File: src/rtl/audio_pkg.sv
// Shared audio-path types and helpers: scheduler states, sample width default,
// and a generic signed saturation used by the mix and gain stages.
package audio_pkg;

  localparam int SAMPLE_W_DEF = 16;
  localparam logic signed [SAMPLE_W_DEF-1:0] SAT_MAX_DEF = 16'sh7FFF;
  localparam logic signed [SAMPLE_W_DEF-1:0] SAT_MIN_DEF = 16'sh8000;

  typedef enum logic [1:0] {IDLE, ISSUE, WAIT} sched_state_t;

  // Clamp a signed value to the range of a w-bit signed number (w <= 31).
  function automatic logic signed [31:0] saturate(input logic signed [31:0] v, input int w);
    logic signed [31:0] hi;
    logic signed [31:0] lo;
    hi = (32'sd1 <<< (w - 1)) - 32'sd1;
    lo = -(32'sd1 <<< (w - 1));
    if (v > hi)      return hi;
    else if (v < lo) return lo;
    return v;
  endfunction

endpackage

File: src/rtl/voice_mix_scheduler_if.sv
// Voice polling handshake plus mix output and error status of the scheduler.
interface voice_mix_scheduler_if #(
  parameter int NUM_VOICES = 4,
  parameter int SAMPLE_W   = 16
);
  localparam int SEL_W = $clog2(NUM_VOICES);

  logic                       frame_tick;
  logic [NUM_VOICES-1:0]      voice_en;
  logic                       voice_req;
  logic [SEL_W-1:0]           voice_sel;
  logic                       voice_ack;
  logic signed [SAMPLE_W-1:0] voice_sample;
  logic signed [SAMPLE_W-1:0] mix_out;
  logic                       mix_valid;
  logic                       busy;
  logic                       overrun_err;
  logic                       timeout_err;
  logic                       err_clr;

  modport master (
    input  frame_tick, voice_en, voice_ack, voice_sample, err_clr,
    output voice_req, voice_sel, mix_out, mix_valid, busy, overrun_err, timeout_err
  );

  modport slave (
    output frame_tick, voice_en, voice_ack, voice_sample, err_clr,
    input  voice_req, voice_sel, mix_out, mix_valid, busy, overrun_err, timeout_err
  );
endinterface

File: src/rtl/voice_mix_scheduler_mix_shift_sat.sv
// Combinational attenuate-and-clamp: arithmetic shift of a wide sum, then
// saturation to SAMPLE_W signed bits.
module mix_shift_sat
  import audio_pkg::*;
#(
  parameter int ACC_W     = 18,
  parameter int SAMPLE_W  = SAMPLE_W_DEF,
  parameter int MIX_SHIFT = 2
)(
  input  logic signed [ACC_W-1:0]    i_acc,
  output logic signed [SAMPLE_W-1:0] o_mix
);
  logic signed [ACC_W-1:0] w_shifted;

  assign w_shifted = i_acc >>> MIX_SHIFT;
  assign o_mix     = SAMPLE_W'(saturate(32'(w_shifted), SAMPLE_W));
endmodule

File: src/rtl/voice_mix_scheduler.sv
// Per-frame voice scheduler: polls enabled voices in index order, sums their
// samples, and publishes a shifted/saturated mix held for the serializer.
module voice_mix_scheduler
  import audio_pkg::*;
#(
  parameter int NUM_VOICES = 4,
  parameter int SAMPLE_W   = SAMPLE_W_DEF,
  parameter int MIX_SHIFT  = 2,
  parameter int TIMEOUT    = 16
)(
  input logic                   clk_12mhz,
  input logic                   reset,
  voice_mix_scheduler_if.master bus
);
  localparam int SEL_W = $clog2(NUM_VOICES);
  localparam int ACC_W = SAMPLE_W + $clog2(NUM_VOICES);
  localparam int TMR_W = $clog2(TIMEOUT + 1);
  localparam logic [SEL_W-1:0] LAST_IDX = SEL_W'(NUM_VOICES - 1);
  localparam logic [TMR_W-1:0] TMR_LAST = TMR_W'(TIMEOUT - 1);

  sched_state_t               r_state, w_state_nxt;
  logic [SEL_W-1:0]           r_idx, w_idx_nxt;
  logic signed [ACC_W-1:0]    r_acc, w_acc_nxt;
  logic [TMR_W-1:0]           r_timer, w_timer_nxt;
  logic                       r_req, w_req_nxt;
  logic                       r_busy;
  logic                       r_mix_valid;
  logic signed [SAMPLE_W-1:0] r_mix;
  logic                       r_ovr, r_tmo;
  logic                       w_advance, w_publish, w_tmo_evt, w_ovr_evt;
  logic signed [ACC_W-1:0]    w_samp_ext;
  logic signed [SAMPLE_W-1:0] w_mix;

  assign w_samp_ext = ACC_W'(bus.voice_sample);

  always_comb begin
    w_state_nxt = r_state;
    w_idx_nxt   = r_idx;
    w_acc_nxt   = r_acc;
    w_timer_nxt = r_timer;
    w_advance   = 1'b0;
    w_publish   = 1'b0;
    w_tmo_evt   = 1'b0;
    unique case (r_state)
      IDLE: begin
        if (bus.frame_tick) begin
          w_acc_nxt   = '0;
          w_idx_nxt   = '0;
          w_state_nxt = ISSUE;
        end
      end
      ISSUE: begin
        // r_req already carries this voice's enable, sampled on entry.
        if (r_req) begin
          w_timer_nxt = '0;
          w_state_nxt = WAIT;
        end else begin
          w_advance = 1'b1;
        end
      end
      WAIT: begin
        if (bus.voice_ack) begin
          w_acc_nxt = r_acc + w_samp_ext;
          w_advance = 1'b1;
        end else if (r_timer == TMR_LAST) begin
          w_tmo_evt = 1'b1;
          w_advance = 1'b1;
        end else begin
          w_timer_nxt = r_timer + 1'b1;
        end
      end
      default: w_state_nxt = IDLE;
    endcase
    if (w_advance) begin
      if (r_idx == LAST_IDX) begin
        w_publish   = 1'b1;
        w_state_nxt = IDLE;
      end else begin
        w_idx_nxt   = r_idx + 1'b1;
        w_state_nxt = ISSUE;
      end
    end
    w_req_nxt = (w_state_nxt == ISSUE) && bus.voice_en[w_idx_nxt];
    w_ovr_evt = bus.frame_tick && (r_state != IDLE);
  end

  mix_shift_sat #(
    .ACC_W    (ACC_W),
    .SAMPLE_W (SAMPLE_W),
    .MIX_SHIFT(MIX_SHIFT)
  ) u_mix_shift_sat (
    .i_acc(w_acc_nxt),
    .o_mix(w_mix)
  );

  always_ff @(posedge clk_12mhz or posedge reset) begin
    if (reset) begin
      r_state     <= IDLE;
      r_idx       <= '0;
      r_acc       <= '0;
      r_timer     <= '0;
      r_req       <= 1'b0;
      r_busy      <= 1'b0;
      r_mix_valid <= 1'b0;
      r_mix       <= '0;
      r_ovr       <= 1'b0;
      r_tmo       <= 1'b0;
    end else begin
      r_state     <= w_state_nxt;
      r_idx       <= w_idx_nxt;
      r_acc       <= w_acc_nxt;
      r_timer     <= w_timer_nxt;
      r_req       <= w_req_nxt;
      r_busy      <= (w_state_nxt != IDLE);
      r_mix_valid <= w_publish;
      if (w_publish) r_mix <= w_mix;
      // A new error event wins over a simultaneous clear.
      r_ovr       <= w_ovr_evt | (r_ovr & ~bus.err_clr);
      r_tmo       <= w_tmo_evt | (r_tmo & ~bus.err_clr);
    end
  end

  assign bus.voice_req   = r_req;
  assign bus.voice_sel   = r_idx;
  assign bus.mix_out     = r_mix;
  assign bus.mix_valid   = r_mix_valid;
  assign bus.busy        = r_busy;
  assign bus.overrun_err = r_ovr;
  assign bus.timeout_err = r_tmo;
endmodule

File: src/flat_wrapper.sv
// flat-port wrapper written by rule: the top's interface ports become plain ports
module voice_mix_scheduler_flat import audio_pkg::*;
#(
  parameter int NUM_VOICES = 4,
  parameter int SAMPLE_W   = SAMPLE_W_DEF,
  parameter int MIX_SHIFT  = 2,
  parameter int TIMEOUT    = 16
)
  (clk_12mhz, reset, bus_frame_tick, bus_voice_en, bus_voice_ack, bus_voice_sample, bus_err_clr, bus_voice_req, bus_voice_sel, bus_mix_out, bus_mix_valid, bus_busy, bus_overrun_err, bus_timeout_err);
  voice_mix_scheduler_if #(.NUM_VOICES(NUM_VOICES), .SAMPLE_W(SAMPLE_W)) bus_i ();
  input logic clk_12mhz;
  input logic reset;
  input wire logic [$bits(bus_i.frame_tick)-1:0] bus_frame_tick;
  input wire logic [$bits(bus_i.voice_en)-1:0] bus_voice_en;
  input wire logic [$bits(bus_i.voice_ack)-1:0] bus_voice_ack;
  input wire logic [$bits(bus_i.voice_sample)-1:0] bus_voice_sample;
  input wire logic [$bits(bus_i.err_clr)-1:0] bus_err_clr;
  output wire logic [$bits(bus_i.voice_req)-1:0] bus_voice_req;
  output wire logic [$bits(bus_i.voice_sel)-1:0] bus_voice_sel;
  output wire logic [$bits(bus_i.mix_out)-1:0] bus_mix_out;
  output wire logic [$bits(bus_i.mix_valid)-1:0] bus_mix_valid;
  output wire logic [$bits(bus_i.busy)-1:0] bus_busy;
  output wire logic [$bits(bus_i.overrun_err)-1:0] bus_overrun_err;
  output wire logic [$bits(bus_i.timeout_err)-1:0] bus_timeout_err;
  assign bus_i.frame_tick = bus_frame_tick;
  assign bus_i.voice_en = bus_voice_en;
  assign bus_i.voice_ack = bus_voice_ack;
  assign bus_i.voice_sample = bus_voice_sample;
  assign bus_i.err_clr = bus_err_clr;
  assign bus_voice_req = bus_i.voice_req;
  assign bus_voice_sel = bus_i.voice_sel;
  assign bus_mix_out = bus_i.mix_out;
  assign bus_mix_valid = bus_i.mix_valid;
  assign bus_busy = bus_i.busy;
  assign bus_overrun_err = bus_i.overrun_err;
  assign bus_timeout_err = bus_i.timeout_err;
  voice_mix_scheduler #(.NUM_VOICES(NUM_VOICES), .SAMPLE_W(SAMPLE_W), .MIX_SHIFT(MIX_SHIFT), .TIMEOUT(TIMEOUT)) u_core (.clk_12mhz(clk_12mhz), .reset(reset), .bus(bus_i));
endmodule
File: config.mk
export PLATFORM = asap7
export DESIGN_NAME = voice_mix_scheduler_flat
export DESIGN_NICKNAME = d
export VERILOG_FILES = /design/src/rtl/audio_pkg.sv /design/src/rtl/voice_mix_scheduler_if.sv /design/src/rtl/voice_mix_scheduler_mix_shift_sat.sv /design/src/rtl/voice_mix_scheduler.sv /design/src/flat_wrapper.sv
export SDC_FILE = /design/constraint.sdc
export NUM_CORES = 1
export LEC_CHECK = 0
export BUFFER_PORTS_ARGS = -buffer_cell BUFx2_ASAP7_75t_R
export CELL_PAD_IN_SITES_DETAIL_PLACEMENT = 0
export CELL_PAD_IN_SITES_GLOBAL_PLACEMENT = 1
export CORE_MARGIN = 1
export CORE_UTILIZATION = 51
export CORNER = WC
export DETAILED_ROUTE_END_ITERATION = 12
export PLACE_DENSITY_LB_ADDON = 0.25
export SLEW_MARGIN = 10
export SYNTH_ARGS = -nofsm -noshare
export SYNTH_HDL_FRONTEND = slang
export SYNTH_HIERARCHICAL = 1
export SYNTH_MINIMUM_KEEP_SIZE = 0
export SYNTH_SLANG_ARGS = --single-unit
File: constraint.sdc
# times in ps, capacitances in fF
create_clock -name clk_12mhz -period 835 [get_ports clk_12mhz]
set_clock_uncertainty 20 [all_clocks]
set_input_delay 125.25 -clock clk_12mhz [delete_from_list [all_inputs] [get_ports clk_12mhz]]
set_output_delay 125.25 -clock clk_12mhz [all_outputs]
set_load 2 [all_outputs]
# --- Word-level counts from Yosys, hierarchy flattened ---
# Cells that the tools add are included.
totals:
  ff_bits: 48
  in_bits: 25
  output_inout_bits: 23
  elab_cells: 72
op_classes:
  n_addsub: 3
  order_cmp: 3
  eq_ne: 10
  n_mux: 31
  bitwise_logic: 5
  reduce_logical: 9
ops:
  columns: ["cell", "n"]
  rows:
  - ["16-bit two-way mux", 3]
  - ["18-bit two-way mux", 2]
  - ["18-bit one-hot mux with 2 select lines", 1]
  - ["18-bit by 16-bit adder with 18-bit output", 1]
  - ["16-bit greater-than comparator (second input constant)", 1]
  - ["16-bit < comparator (second input constant)", 1]
  - ["5-bit two-way mux", 3]
  - ["2-bit two-way mux", 7]
  - ["1-bit two-way mux", 11]
  - ["5-bit one-hot mux with 2 select lines", 1]
  - ["2-bit inequality test (second input constant)", 4]
  - ["2-bit nonzero test", 4]
  - ["2-bit one-hot mux with 3 select lines", 1]
  - ["5-bit by 1-bit adder with 5-bit output (second input constant)", 1]
  - ["5-bit by 4-bit equality test with 1-bit output (second input constant)", 1]
  - ["2-bit by 1-bit equality test with 1-bit output (second input constant)", 2]
  - ["2-bit equality test (second input constant)", 2]
  - ["4-bit AND reduction", 1]
  - ["2-bit by 3-bit < comparator with 1-bit output (second input constant)", 1]
  - ["3-bit AND reduction", 1]
  - ["2-bit by 1-bit adder with 2-bit output (second input constant)", 1]
  - ["1-bit AND", 2]
  - ["1-bit binary-select mux with 2-bit select", 1]
  - ["1-bit logical AND", 2]
  - ["5 further kinds", 6]

# --- Logic depth before layout (Yosys ltp) ---
# Gate-level depths: netlist of run 1.
logic_depth:
  ltp_word: 8
  ltp_mapped: 13
  depth_no_buf: 12

# --- Cells and area by module ---
# Netlist of run 1, hierarchy kept.
by_module_without_submodules:
  columns: ["mod", "n_inst", "cells_per_inst", "area_each_um2", "seq_area_each_um2"]
  rows:
  - ["voice_mix_scheduler", 1, 423, 53.654, 18.196]
  - ["mix_shift_sat", 1, 16, 1.166, 0.000]

# --- Least setup slack after synthesis of run 1 ---
# No wires, ideal clock.
synth_path:
  kind: "in2reg"
  from: "input bus_voice_sample[0]"
  to: "register u_core.r_mix[8], in the netlist u_core/bus.mix_out[8]"
  setup_time_ps: 11.9
  arrival_ps: 573.5
  required_ps: 803.1
  setup_slack_ps: 229.6
  path_stages: 12
  n_path_buf: 1
  cell_sequence: "NAND2x1 -> FAx1 -> MAJx2 -> OA211x2 -> OR2x2 -> AOI22x1 -> XNOR2x2 -> AO32x1 -> OR2x2 -> BUFx2 -> OR2x2 -> OA21x2"
synth_via:
  elab_chain_len: 7
  word_cells_on_any_way: 9
  cone_classes: "add/sub (1); order compare (2); mux (6)"
synth_lines:
  columns: ["element", "line", "text"]
  rows:
  - ["from (decl)", "flat_wrapper.sv:16", "input wire logic [$bits(bus_i.voice_sample)-1:0] bus_voice_sample;"]
  - ["18-bit by 16-bit adder with 18-bit output (*)", "voice_mix_scheduler.sv:63", "w_acc_nxt = r_acc + w_samp_ext;"]
  - ["18-bit two-way mux (*)", "voice_mix_scheduler.sv:62", "if (bus.voice_ack) begin"]
  - ["18-bit one-hot mux with 2 select lines (*)", "voice_mix_scheduler.sv:44", "unique case (r_state)"]
  - ["named net u_core.w_acc_nxt[10]", "voice_mix_scheduler.sv:23", "logic signed [ACC_W-1:0] r_acc, w_acc_nxt;"]
  - ["16-bit < comparator", "audio_pkg.sv:18", "else if (v < lo) return lo;"]
  - ["1-bit two-way mux", "audio_pkg.sv:18", null]
  - ["1-bit two-way mux", "audio_pkg.sv:17", "if (v > hi) return hi;"]
  - ["16-bit two-way mux (*)", "audio_pkg.sv:19", "return v;"]
  - ["named net u_core.w_mix[8]", "voice_mix_scheduler.sv:32", "logic signed [SAMPLE_W-1:0] w_mix;"]
  - ["to (signal assigned)", "voice_mix_scheduler.sv:116", "if (w_publish) r_mix <= w_mix;"]
  - ["to (decl)", "voice_mix_scheduler.sv:28", "logic signed [SAMPLE_W-1:0] r_mix;"]
# The timed path passes the listed nets; every way through them passes the cells marked *. The select of a mux whose other input is x is not followed.
# A chain may end at the register's enable or synchronous reset.

# --- Worst setup path in the final report of run 1 ---
layout_path:
  from: "register u_core.r_state[1]"
  to: "register u_core.r_mix[7], in the netlist u_core/bus.mix_out[7]"
layout_via:
  elab_chain_len: 6
  word_cells_on_any_way: 12
  cone_classes: "order compare (2); eq/ne (2); mux (7); reduce/logical (1)"
layout_lines:
  columns: ["element", "line", "text"]
  rows:
  - ["from (decl)", "voice_mix_scheduler.sv:21", "sched_state_t r_state, w_state_nxt;"]
  - ["from (signal assigned)", "voice_mix_scheduler.sv:109", "r_state <= w_state_nxt;"]
  - ["2-bit equality test or 2-bit logical NOT (tied branches)", "voice_mix_scheduler.sv:44", null]
  - ["18-bit one-hot mux with 2 select lines", "voice_mix_scheduler.sv:44", null]
  - ["16-bit < comparator", "audio_pkg.sv:18", null]
  - ["1-bit two-way mux", "audio_pkg.sv:18", null]
  - ["1-bit two-way mux", "audio_pkg.sv:17", null]
  - ["16-bit two-way mux", "audio_pkg.sv:19", null]
# Several ways; a longest one is shown, not always the timed one.

==> results of run 1 <==
[layout by cell type, fill, tap and decap left out, types with 2 or more instances in the layout]
cell,count
AND2x2,26
AND3x1,13
AND4x1,19
AND5x1,3
AO211x2,2
AO21x1,38
AO221x1,5
AO22x1,11
AO32x1,8
AOI211x1,6
AOI21x1,2
AOI22x1,4
BUFx2,54
BUFx6f,2
BUFx8,2
DFFASRHQNx1,48
INVx1,61
INVx2,4
MAJx2,3
NAND2x1,28
NOR2x1,6
OA211x2,10
OA21x2,26
OA22x2,2
OAI21x1,8
OR2x2,22
OR3x1,13
OR4x1,6
OR5x1,2
TIEHIx1,48
XNOR2x1,3
XNOR2x2,17
XOR2x2,2
[synth_stat cells, types with 2 or more instances]
master / instances / area (um^2)
INVx1: 62 / 2.71
DFFASRHQNx1: 48 / 18.2
AO21x1: 38 / 3.32
BUFx2: 32 / 2.33
NAND2x1: 28 / 2.45
AND2x2: 26 / 2.27
OA21x2: 26 / 2.65
OR2x2: 22 / 1.92
AND4x1: 19 / 1.94
XNOR2x2: 17 / 2.73
AND3x1: 13 / 1.14
OR3x1: 13 / 1.14
AO22x1: 11 / 1.44
OA211x2: 10 / 1.17
AO32x1: 8 / 0.933
OAI21x1: 8 / 0.933
AOI211x1: 6 / 1.05
NOR2x1: 6 / 0.525
OR4x1: 6 / 0.612
AO221x1: 5 / 0.729
AOI22x1: 4 / 0.583
AND5x1: 3 / 0.350
BUFx3: 3 / 0.262
INVx2: 3 / 0.175
MAJx2: 3 / 0.394
XNOR2x1: 3 / 0.525
AO211x2: 2 / 0.467
AOI21x1: 2 / 0.233
OA22x2: 2 / 0.292
OR5x1: 2 / 0.233
XOR2x2: 2 / 0.321
[area by class of cell]
| class | instances | area share [%] |
|---|---|---|
| clock buffers | 7 | 1.17 |
| clock inverters | 1 | 0.119 |
| inverters | 65 | 4.74 |
| multi-input cells | 290 | 50.8 |
| flip-flops and latches | 48 | 29.7 |
| well taps | 76 | 3.62 |
| tie cells | 48 | 3.43 |
| repair buffers | 51 | 6.32 |
[power groups by stage]
stage	Combinational [mW]	Clock (mW)	Sequential, mW
floorplan	0.171	0	0.0966
global placement	0.186	0	0.101
detailed placement	0.188	0	0.102
CTS	0.189	0.0290	0.100
global route	0.200	0.0305	0.102
finish	0.191	0.0283	0.100
[registers in the layout (all words and copies together) (netlist names)]
name,flops
u_core/bus.mix_out,16
u_core/bus.voice_sel,2
u_core/bus.timeout_err,1
u_core/bus.voice_req,1
u_core/bus.overrun_err,1
u_core/bus.mix_valid,1
u_core/r_acc,18
u_core/r_timer,5
u_core/r_state,2
u_core/bus.busy,1
[routing by layer]
layer / vias up / track usage, %
M6: 0 / 0
M4: 38 / 2.05
M5: 0 / 2.37
M1: 1585 / -
M7: - / 0
M3: 256 / 18.4
M2: 2296 / 21.1
[cell families after synthesis]
family	share of synthesized area, %
simple gates	23.4
flops	33.2
xor+xnor	6.52
compound gates	25.7
buf+inv	10.0
other cells	0.0798
fa+ha+maj	1.09
[worst min path at each step]
stage,start,to,depth (start not counted)
after global routing,bus_err_clr,u_core/bus.overrun_err,2
after global placement,u_core/bus.overrun_err,u_core/bus.overrun_err,1
after floorplan,u_core/bus.overrun_err,u_core/bus.overrun_err,1
final,bus_err_clr,u_core/bus.overrun_err,2
after CTS,bus_err_clr,u_core/bus.overrun_err,2
after detailed placement,u_core/bus.overrun_err,u_core/bus.overrun_err,1
==> summary.md, run 1 <==
| Metric | Value |
|---|---|
| Fin crit period | 680 ps |
| CP max FO | 33 |
| Final Hold Vio Count | 0 |
| # H-tree levels | 2 |
| R2R setup slack | 155 ps |
| CTS sink cnt | 48 |
| Cell area after layout | 61.2 um^2 |
| Post-CTS Setup Repair Bufs | 0 |
| Root Driver | BUFx2 |
| Hold WC Path Type | in2reg |
| Main synth FF type | DFFASRHQNx1 |
| Stages on the worst setup path | 6 |
| RSZ-0062 raised after global routing | false |
| Total track usage | 9.00% |
| Switching fraction of total power | 41.9% |
| Nets | 535 |
| Crit path buf inv count | 2 |
| Ys async rst share | 100% |
| Wl on M2 | 432 um |
| Worst path cell trace | INVx2 -> AND2x2 -> AOI22x1 -> OR3x2 -> INVx2 -> OA21x2 |
| Arrival time worst endpoint | 719 ps |
| Avg Vias per Cell | 7.12 |
| Synth-to-Final Area Change | 11.6% |
| Wire length per cell after detailed routing | 1.92 um |
| Register area | 18.2 um^2 |
| Syn Std Cell Area | 54.8 um^2 |
| Worst hold slack | 21.5 ps |
| Die height | 12.4 um |
| Max-cap violation count | 0 |
| Pre-antenna DRT Iters | 4 |
| DR DRC count | 0 |
| Worst setup path category | reg2reg |
| Leakage | 599 nW |
| Maximum clock rate | 1.47 GHz |
| Seq pwr share | 31.4% |
| Setup_tns | 0 ps |
| Placer Congestion | 0.581 |
| Seq/Total Area, Yosys | 33.2% |
| Maximum VDD drop | 1.93 mV |
| Net Switching | 0.134 mW |
| Internal Power | 0.185 mW |
| IO Port Bufs | 47 |
| Post-Synthesis Cells | 439 |
| Max incr delay on CP | 143 ps |
| Final ANT Viol Nets | 0 |
| Fin util | 57.8% |
| Clk pin slew, worst setup/hold paths | 65 ps |
| Worst Max-Slew Pin Slew | 217 ps |
| Pwr/cell area | 5220 nW/um^2 |
| Final count of negative-setup-slack endpoints | 0 |
| Synth Register Bits | 48 |
| Core Footprint | 106 um^2 |
| Initial Util | 51.8% |
| Critical path's slowest cell | DFFASRHQNx1 |
| R2R cell count | 6 |
| DP HPWL | 852 um |
| Number of global-route vias before repair | 3,864 |
| Status | finished clean |
| Pre-CTS setup slack | 174 ps |
| Routed WL | 1130 um |
| Hold_buf cts | 0 |
| Vias | 4,175 |
| # resized after CTS | 0 |
| Startpoint Class | register |
| WL M4 | 98 um |
| Die Wd | 12.4 um |
| Worst-Skew Late Latency | 86 ps |
| GRT overflow | 0 |
| Die ar. | 153 um^2 |
| Top Layer Used | M5 |
| Inserted Clock Buffers | 5 |
| Capturing element type of the critical path | register |
| CP startpoint | u_core/r_state[1] |
| FILL cells | 628 |
| Synth warn | 34 |
| Site Rows | 38 |
| R2r endpoint | u_core/bus.mix_out[7] |
| Cell mode on critical path | INVx2 |
| Family with the most delay on the worst path | simple AND/OR/NAND/NOR gates |
| First-pass GRT wire length | 1790 um |
| Worst-case clock buffer depth | 2 |
| Worst setup path endpoint | u_core/bus.mix_out[7] |
| Number of diodes | 0 |
| Synthesized area per cell | 0.125 um^2 |
| Non-Filler Instances | 586 |
| Slew Limit Fails | 0 |
| Share of layout cells above drive strength 1 | 34.5% |
| Total power | 0.320 mW |
| DRT iter0 DRCs | 94 |
| Worst setup margin | 155 ps |
| Pin count of the biggest net entering global routing | 34 |
| CTS tree | done |
| Distinct cells, synth | 37 |
| Comb power frac | 59.7% |
| Slew headroom | 32.3% |
| Clock share of power | 8.9% |
| Io pins | 48 |
| Area of the multi-input gates | 31.1 um^2 |
| Reg-to-reg startpoint | u_core/r_state[1] |
| Placed cell areas | 60.1 um^2 |
| M3 wire len | 561 um |
| Fin crit share | 81.4% |
| # placed instances | 576 |
| Worst EP required | 874 ps |
(Power assumes the default switching activity.)
==> run 2: changes to the inputs <==
--- a/config.mk
+++ b/config.mk
@@ -9,7 +9,7 @@
 export CELL_PAD_IN_SITES_DETAIL_PLACEMENT = 0
 export CELL_PAD_IN_SITES_GLOBAL_PLACEMENT = 1
 export CORE_MARGIN = 1
-export CORE_UTILIZATION = 51
+export CORE_UTILIZATION = 47
 export CORNER = WC
 export DETAILED_ROUTE_END_ITERATION = 12
 export PLACE_DENSITY_LB_ADDON = 0.25
==> constraint.sdc (replaced) <==
# times in ps, capacitances in fF
create_clock -name clk_12mhz -period 700 [get_ports clk_12mhz]
set_clock_uncertainty 20 [all_clocks]
set_input_delay 105 -clock clk_12mhz [delete_from_list [all_inputs] [get_ports clk_12mhz]]
set_output_delay 105 -clock clk_12mhz [all_outputs]
set_load 2 [all_outputs]
==> run 2 against run 1 <==
Effect of this change:
- global-route usage shrank 0.66 points
- wire length shrank 1.9%
- via count shrank 1.1%
- count of clock-buffer cells in the layout shrank 2
- critical endpoint is now u_core/bus.mix_out[6]
- clock power grew 16%
- critical path depth is the same
- combinational power grew 17%
- die area grew 7.1%
- flip-flop and latch count is the same
==> summary.md, run 2 (same netlist as run 1, synthesis figures left out) <==
| Metric | Value |
|---|---|
| Status | finished clean |
| Max FFs per register | 18 (unchanged) |
| R2r endpoint | u_core/bus.mix_out[6] |
| Max-cap violation count | 0 (unchanged) |
| R2R cell count | 6 (unchanged) |
| Post-CTS Setup Repair Bufs | 0 (unchanged) |
| Fin crit share | 88.1% (+6.7 points) |
| # resized after CTS | 0 (unchanged) |
| Hold WC Path Type | in2reg |
| Initial Util | 48.4% (-3.4 points) |
| Slew Limit Fails | 0 (unchanged) |
| Share of layout cells above drive strength 1 | 34.4% (-0.13 points) |
| Total track usage | 8.34% (-0.66 points) |
| Final count of negative-setup-slack endpoints | 0 (unchanged) |
| Arrival time worst endpoint | 655 ps (-64 ps) |
| DRT iter0 DRCs | 97 (+3.2%) |
| Worst Max-Slew Pin Slew | 271 ps (+54.8 ps) |
| Worst path cell trace | INVx2 -> AND2x2 -> AOI22x1 -> OR3x2 -> INVx2 -> OA21x2 |
| Placed cell areas | 60.2 um^2 (+0.22%) |
| Vias | 4,129 (-1.1%) |
| Total power | 0.376 mW (+18%) |
| Family with the most delay on the worst path | simple AND/OR/NAND/NOR gates |
| Worst setup path category | reg2reg |
| Nets | 534 (-0.19%) |
| Max incr delay on CP | 136 ps (-7 ps) |
| IO Port Bufs | 47 (unchanged) |
| R2R setup slack | 83 ps (-72 ps) |
| DR DRC count | 0 (unchanged) |
| First-pass GRT wire length | 1800 um (+0.89%) |
| Pin count of the biggest net entering global routing | 33 (-2.9%) |
| Wire length per cell after detailed routing | 1.88 um (-2.0%) |
| Reg-to-reg startpoint | u_core/r_state[1] |
| Die ar. | 164 um^2 (+7.1%) |
| RSZ-0062 raised after global routing | false |
| Number of diodes | 0 (unchanged) |
| Site Rows | 39 (+2.6%) |
| Startpoint Class | register |
| Pre-antenna DRT Iters | 4 (unchanged) |
| Hold Path Depth | 2 (unchanged) |
| Fin crit period | 617 ps (-62.9 ps) |
| Crit path buf inv count | 2 (unchanged) |
| CTS tree | done |
| Worst-Skew Late Latency | 85 ps (about the same) |
| Final ANT Viol Nets | 0 (unchanged) |
| Leading cell type in the layout, fill and taps excluded | INVx1 |
| CTS sink cnt | 48 (unchanged) |
| Most frequent cells in the layout | INVx1, BUFx2, DFFASRHQNx1, TIEHIx1, AO21x1 |
| GRT overflow | 0 (unchanged) |
| CP max FO | 18 (-45%) |
| Capturing element type of the critical path | register |
| Io pins | 48 (unchanged) |
| Number of global-route vias before repair | 3,866 (+0.052%) |
| Pwr/cell area | 6180 nW/um^2 (+18%) |
| Setup_tns | 0 ps (unchanged) |
| Cell mode on critical path | INVx2 |
| Core Footprint | 113 um^2 (+6.9%) |
| Slew headroom | 15.2% (-17 points) |
| Avg Vias per Cell | 7.03 (-1.3%) |
| Worst-case clock buffer depth | 2 (unchanged) |
| Area of the multi-input gates | 31.1 um^2 (unchanged) |
| Hold_buf cts | 0 (unchanged) |
| Placer Congestion | 0.540 (-7.1%) |
| Synth-to-Final Area Change | 11.2% |
| Die Wd | 12.8 um (+3.5%) |
| Clk pin slew, worst setup/hold paths | 41 ps (-23 ps) |
| # H-tree levels | 2 (unchanged) |
| Worst Hold Launch | bus_err_clr |
| Register area | 18.2 um^2 (unchanged) |
| DP HPWL | 841 um (-1.3%) |
| Leakage | 593 nW (-1.0%) |
| Routed WL | 1100 um (-1.9%) |
| Maximum VDD drop | 2.58 mV (+34%) |
| Worst EP required | 738 ps (-136 ps) |
| Maximum clock rate | 1.62 GHz (+10%) |
| CP startpoint | u_core/r_state[1] |
| Worst hold endpoint | u_core/bus.overrun_err |
| Root Driver | BUFx4 |
| FILL cells | 630 (+0.32%) |
| Reg with most FFs | u_core/r_acc |
| Cell area after layout | 60.9 um^2 (-0.36%) |
| Inserted Clock Buffers | 5 (unchanged) |
| Critical path's slowest cell | DFFASRHQNx1 |
| Die height | 12.8 um (+3.5%) |
| Final Hold Vio Count | 0 (unchanged) |
-- run 2: changes by cell type in the layout (fill, tap and decap cells not counted) --
cell	delta
INVx3	+2
BUFx6f	-2
BUFx8	-2
BUFx4	+5
BUFx2	-4
-- run 2: how the worst max path moves through the flow --
stage	end	slack, ps	cells past startpoint
2_1_floorplan	u_core/bus.mix_out[8]	101	13
3_3_place_gp	u_core/bus.mix_out[8]	90	12
3_5_place_dp	u_core/bus.mix_out[8]	85	12
4_1_cts	u_core/bus.mix_out[3]	87	6
5_1_grt	u_core/bus.mix_out[7]	61	6
6_report	u_core/bus.mix_out[6]	83	6
-- run 2: per-layer routing --
| metal | global-route usage [%] | vias to the layer above | part of all wire (%) | routed length, um |
|---|---|---|---|---|
| M1 | - | 1584 | - | - |
| M2 | 19.5 | 2303 | 40 | 443 |
| M3 | 16.8 | 206 | 50 | 551 |
| M4 | 1.89 | 36 | 6.7 | 74 |
| M5 | 2.41 | 0 | 3.2 | 35 |
| M6 | 0 | 0 | 0 | 0 |
| M7 | 0 | - | 0 | 0 |
-- run 2: per-stage QoR --
step	cells	hold WS (ps)	utilization, %	setup WS, ps
2_1_floorplan	486	58.6	-	101
3_3_place_gp	579	62.4	53.2	89.9
3_5_place_dp	579	65.8	53.2	85.4
4_1_cts	587	7.62	53.9	87.1
5_1_grt	587	4.18	53.9	60.5
6_report	587	9.79	53.9	83.3
-- run 2: power by group --
part	switching (mW)	internal [mW]	leakage, nW	total (mW)
logic	0.114	0.110	479	0.224
registers	0.0240	0.0955	103	0.120
clock network	0.0210	0.0116	11.4	0.0327
-- run 2: layout make-up --
type                    count  area share (%)
well taps                  78            3.73
tie cells                  48            3.44
multi-input cells         290            51.0
clock inverters             3           0.359
inverters                  65            4.76
clock buffers               5           0.837
repair buffers             50            5.98
flip-flops and latches     48            29.9
-- run 2: worst reg2reg max path, delay by kind of cell, from the launching register on --
kind                   cells  stage delay (ps)
AND/OR/NAND/NOR            2              182
AO/OA/AOI/OAI              2              121
flip-flops                 1              136
buffers and inverters      2              131
==> run 3: changes to the inputs <==
--- a/config.mk
+++ b/config.mk
@@ -13,9 +13,8 @@
 export CORNER = WC
 export DETAILED_ROUTE_END_ITERATION = 12
 export PLACE_DENSITY_LB_ADDON = 0.25
+export RECOVER_POWER = 25
 export SLEW_MARGIN = 10
 export SYNTH_ARGS = -nofsm -noshare
 export SYNTH_HDL_FRONTEND = slang
-export SYNTH_HIERARCHICAL = 1
-export SYNTH_MINIMUM_KEEP_SIZE = 0
 export SYNTH_SLANG_ARGS = --single-unit
==> run 3 against run 2 <==
Effect of this change:
- the run now ends with max-slew violations unresolved
- fmax rose by 3.3%
- combinational power fell by 5%
- non-clock buffer count increased by 1
- final area down 7.0%
- synthesized cell count down 15%
- total power fell by 1.8%
- sequential share of layout area rose by 2.3 points
==> summary.md, run 3 <==
| Metric | Value |
|---|---|
| Status | complete, but fails checks |
| Failing checks | max-slew violations |
| IO Port Bufs | 47 (unchanged) |
| Synth area leaders | DFFASRHQNx1, XNOR2x2, OA21x2, INVx1, NAND2x1 |
| Worst Hold Launch | bus_frame_tick |
| Die height | 12.2 um (-4.5%) |
| Final Hold Vio Count | 0 (unchanged) |
| Wire length per cell after detailed routing | 1.69 um (-10%) |
| Top cells by count, synth | INVx1, DFFASRHQNx1, NAND2x1, OA21x2, AO21x1 |
| CTS tree | done |
| Synthesized area per cell | 0.131 um^2 (+4.8%) |
| FILL cells | 617 (-2.1%) |
| Number of diodes | 0 (unchanged) |
| Worst-case clock buffer depth | 2 (unchanged) |
| GRT overflow | 0 (unchanged) |
| Root Driver | BUFx2 |
| Top cell type by total area after synthesis | DFFASRHQNx1 |
| Synth Register Bits | 48 (unchanged) |
| Final count of negative-setup-slack endpoints | 0 (unchanged) |
| Fin crit period | 597 ps (-19.9 ps) |
| Reg with most FFs | u_core.r_acc |
| Slew Limit Fails | 31 (+31) |
| Hold WC Path Type | in2reg |
| CP max FO | 5 (-13) |
| Pwr/cell area | 6520 nW/um^2 (+5.6%) |
| Worst EP required | 741 ps (+3 ps) |
| Internal Power | 0.216 mW (-0.57%) |
| # H-tree levels | 2 (unchanged) |
| Die Wd | 12.2 um (-4.5%) |
| Cell area after layout | 56.7 um^2 (-7.0%) |
| Worst setup path category | reg2reg |
| Leading cell type in the layout, fill and taps excluded | INVx1 |
| Seq pwr share | 33.6% (+1.8 points) |
| Max FFs per register | 18 (unchanged) |
| Vias | 3,542 (-14%) |
| Switching fraction of total power | 41.4% (-0.71 points) |
| Worst Max-Slew Pin Slew | 396 ps (+124 ps) |
| Maximum VDD drop | 2.04 mV (-21%) |
| Fin util | 55.9% (+2.0 points) |
| Startpoint Class | register |
| Inserted Clock Buffers | 5 (unchanged) |
| Die ar. | 149 um^2 (-8.9%) |
| Most frequent cell after synthesis | INVx1 |
| Capturing element type of the critical path | register |
| Share of layout cells above drive strength 1 | 34.1% (-0.26 points) |
| Pre-antenna DRT Iters | 4 (unchanged) |
| DR DRC count | 0 (unchanged) |
| Nets | 490 (-8.2%) |
| Arrival time worst endpoint | 638 ps (-16 ps) |
| Reg-to-reg startpoint | u_core.r_acc[3] |
| Syn Std Cell Area | 49.1 um^2 (-10%) |
| Comb power frac | 57.5% (-2.0 points) |
| CTS sink cnt | 48 (unchanged) |
| Synth-to-Final Area Change | 15.4% |
| Leakage | 549 nW (-7.5%) |
| Core Footprint | 101 um^2 (-10%) |
| Setup_tns | 0 ps (unchanged) |
| Clock share of power | 8.9% (+0.2 points) |
| CP startpoint | u_core.r_acc[3] |
| Most frequent cells in the layout | INVx1, BUFx2, DFFASRHQNx1, TIEHIx1, NAND2x1 |
| DRT iter0 DRCs | 57 (-41%) |
| # placed instances | 532 (-8.1%) |
| Placed cell areas | 55.9 um^2 (-7.1%) |
| Worst-Skew Late Latency | 88 ps (+3 ps) |
| Ys async rst share | 100% (unchanged) |
| Pin count of the biggest net entering global routing | 31 (-6.1%) |
| Max-cap violation count | 0 (unchanged) |
| Main synth FF type | DFFASRHQNx1 |
| Site Rows | 37 (-5.1%) |
| Number of global-route vias before repair | 3,305 (-15%) |
| Post-CTS Setup Repair Bufs | 0 (unchanged) |
| RSZ-0062 raised after global routing | false |
| Initial Util | 48.4% (-0.058 points) |
| Synth warn | 1 (-97%) |
| DP HPWL | 704 um (-16%) |
| Total power | 0.370 mW (-1.8%) |
| Fin crit share | 85.3% (-2.8 points) |
| Non-Filler Instances | 540 (-8.0%) |
| Seq/Total Area, Yosys | 37.1% (+3.9 points) |
| Clk pin slew, worst setup/hold paths | 71 ps (+30 ps) |
| Final ANT Viol Nets | 0 (unchanged) |
| Placer Congestion | 0.549 (+1.7%) |
| Post-Synthesis Cells | 375 (-15%) |
| Slew headroom | -23.7% (-39 points) |
| Io pins | 48 (unchanged) |
| Distinct cells, synth | 35 (-5.4%) |
| Worst setup margin | 103 ps (+19.9 ps) |
| Pre-CTS setup slack | 116 ps (+30.8 ps) |
| # resized after CTS | 0 (unchanged) |
| First-pass GRT wire length | 1540 um (-15%) |
| Worst hold slack | 16.0 ps (+6.25 ps) |
| Maximum clock rate | 1.68 GHz (+3.3%) |
| Net Switching | 0.153 mW (-3.5%) |
| Routed WL | 911 um (-17%) |
| Total track usage | 7.76% (-0.58 points) |
| Hold_buf cts | 0 (unchanged) |
| Avg Vias per Cell | 6.56 (-6.8%) |
| Top cell type's share of synthesized area | 37.1% (+3.9 points) |
==> run 3: layout make-up <==
type	instances	area [um^2]	share of cell area, %
timing repair buffer	51	3.73	6.59
clock inverter	2	0.160	0.283
sequential	48	18.2	32.1
tap	74	2.16	3.81
tie	48	2.10	3.71
inverter	61	2.67	4.71
clock buffer	6	0.569	1.00
multi-input combinational	250	27.1	47.8
==> run 3: worst max-delay path, cell delays in order, from the launching register on <==
cell	delay, ps
DFFASRHQNx1	122
INVx1	37
AO222x2	72
OAI22x1	35
OA211x2	60
OA31x2	60
XNOR2x2	62
OA21x2	39
OAI21x1	22
OA21x2	39
==> run 3: cell families after synthesis <==
family          share of synthesized area (%)
compound gates                           26.3
xor+xnor                                 7.90
fa+ha+maj                               0.802
buf+inv                                  7.66
flops                                    37.1
other cells                            0.0891
simple gates                             20.1
==> run 3: worst paths after layout <==
check,end,slack [ps],depth (start not counted)
worst max register to register,u_core.bus.mix_out[10],103,9
worst max-delay path,u_core.bus.mix_out[10],103,9
worst min register to register,u_core.r_timer[4],64,1
min in group asynchronous,u_core.r_acc[10],93,2
max in group asynchronous,u_core.r_timer[3],353,3
worst min-delay path,u_core.bus.overrun_err,16,2
==> run 3: power groups by stage <==
stage | Combinational, mW | Clock [mW] | Sequential (mW)
final | 0.212 | 0.0329 | 0.124
after global routing | 0.225 | 0.0356 | 0.127
after CTS | 0.213 | 0.0336 | 0.124
after detailed placement | 0.212 | 0 | 0.126
after global placement | 0.211 | 0 | 0.126
after floorplan | 0.185 | 0 | 0.122
==> run 3: metal layers <==
metal | share of wire [%] | GRT usage (%) | vias up | wire length, um
M7 | 0 | 0 | - | 0
M6 | 0 | 0 | 0 | 0
M5 | 3.1 | 2.18 | 0 | 28
M4 | 7.6 | 2.38 | 30 | 69
M3 | 47 | 15.0 | 174 | 431
M2 | 42 | 18.5 | 1948 | 381
M1 | - | - | 1390 | -
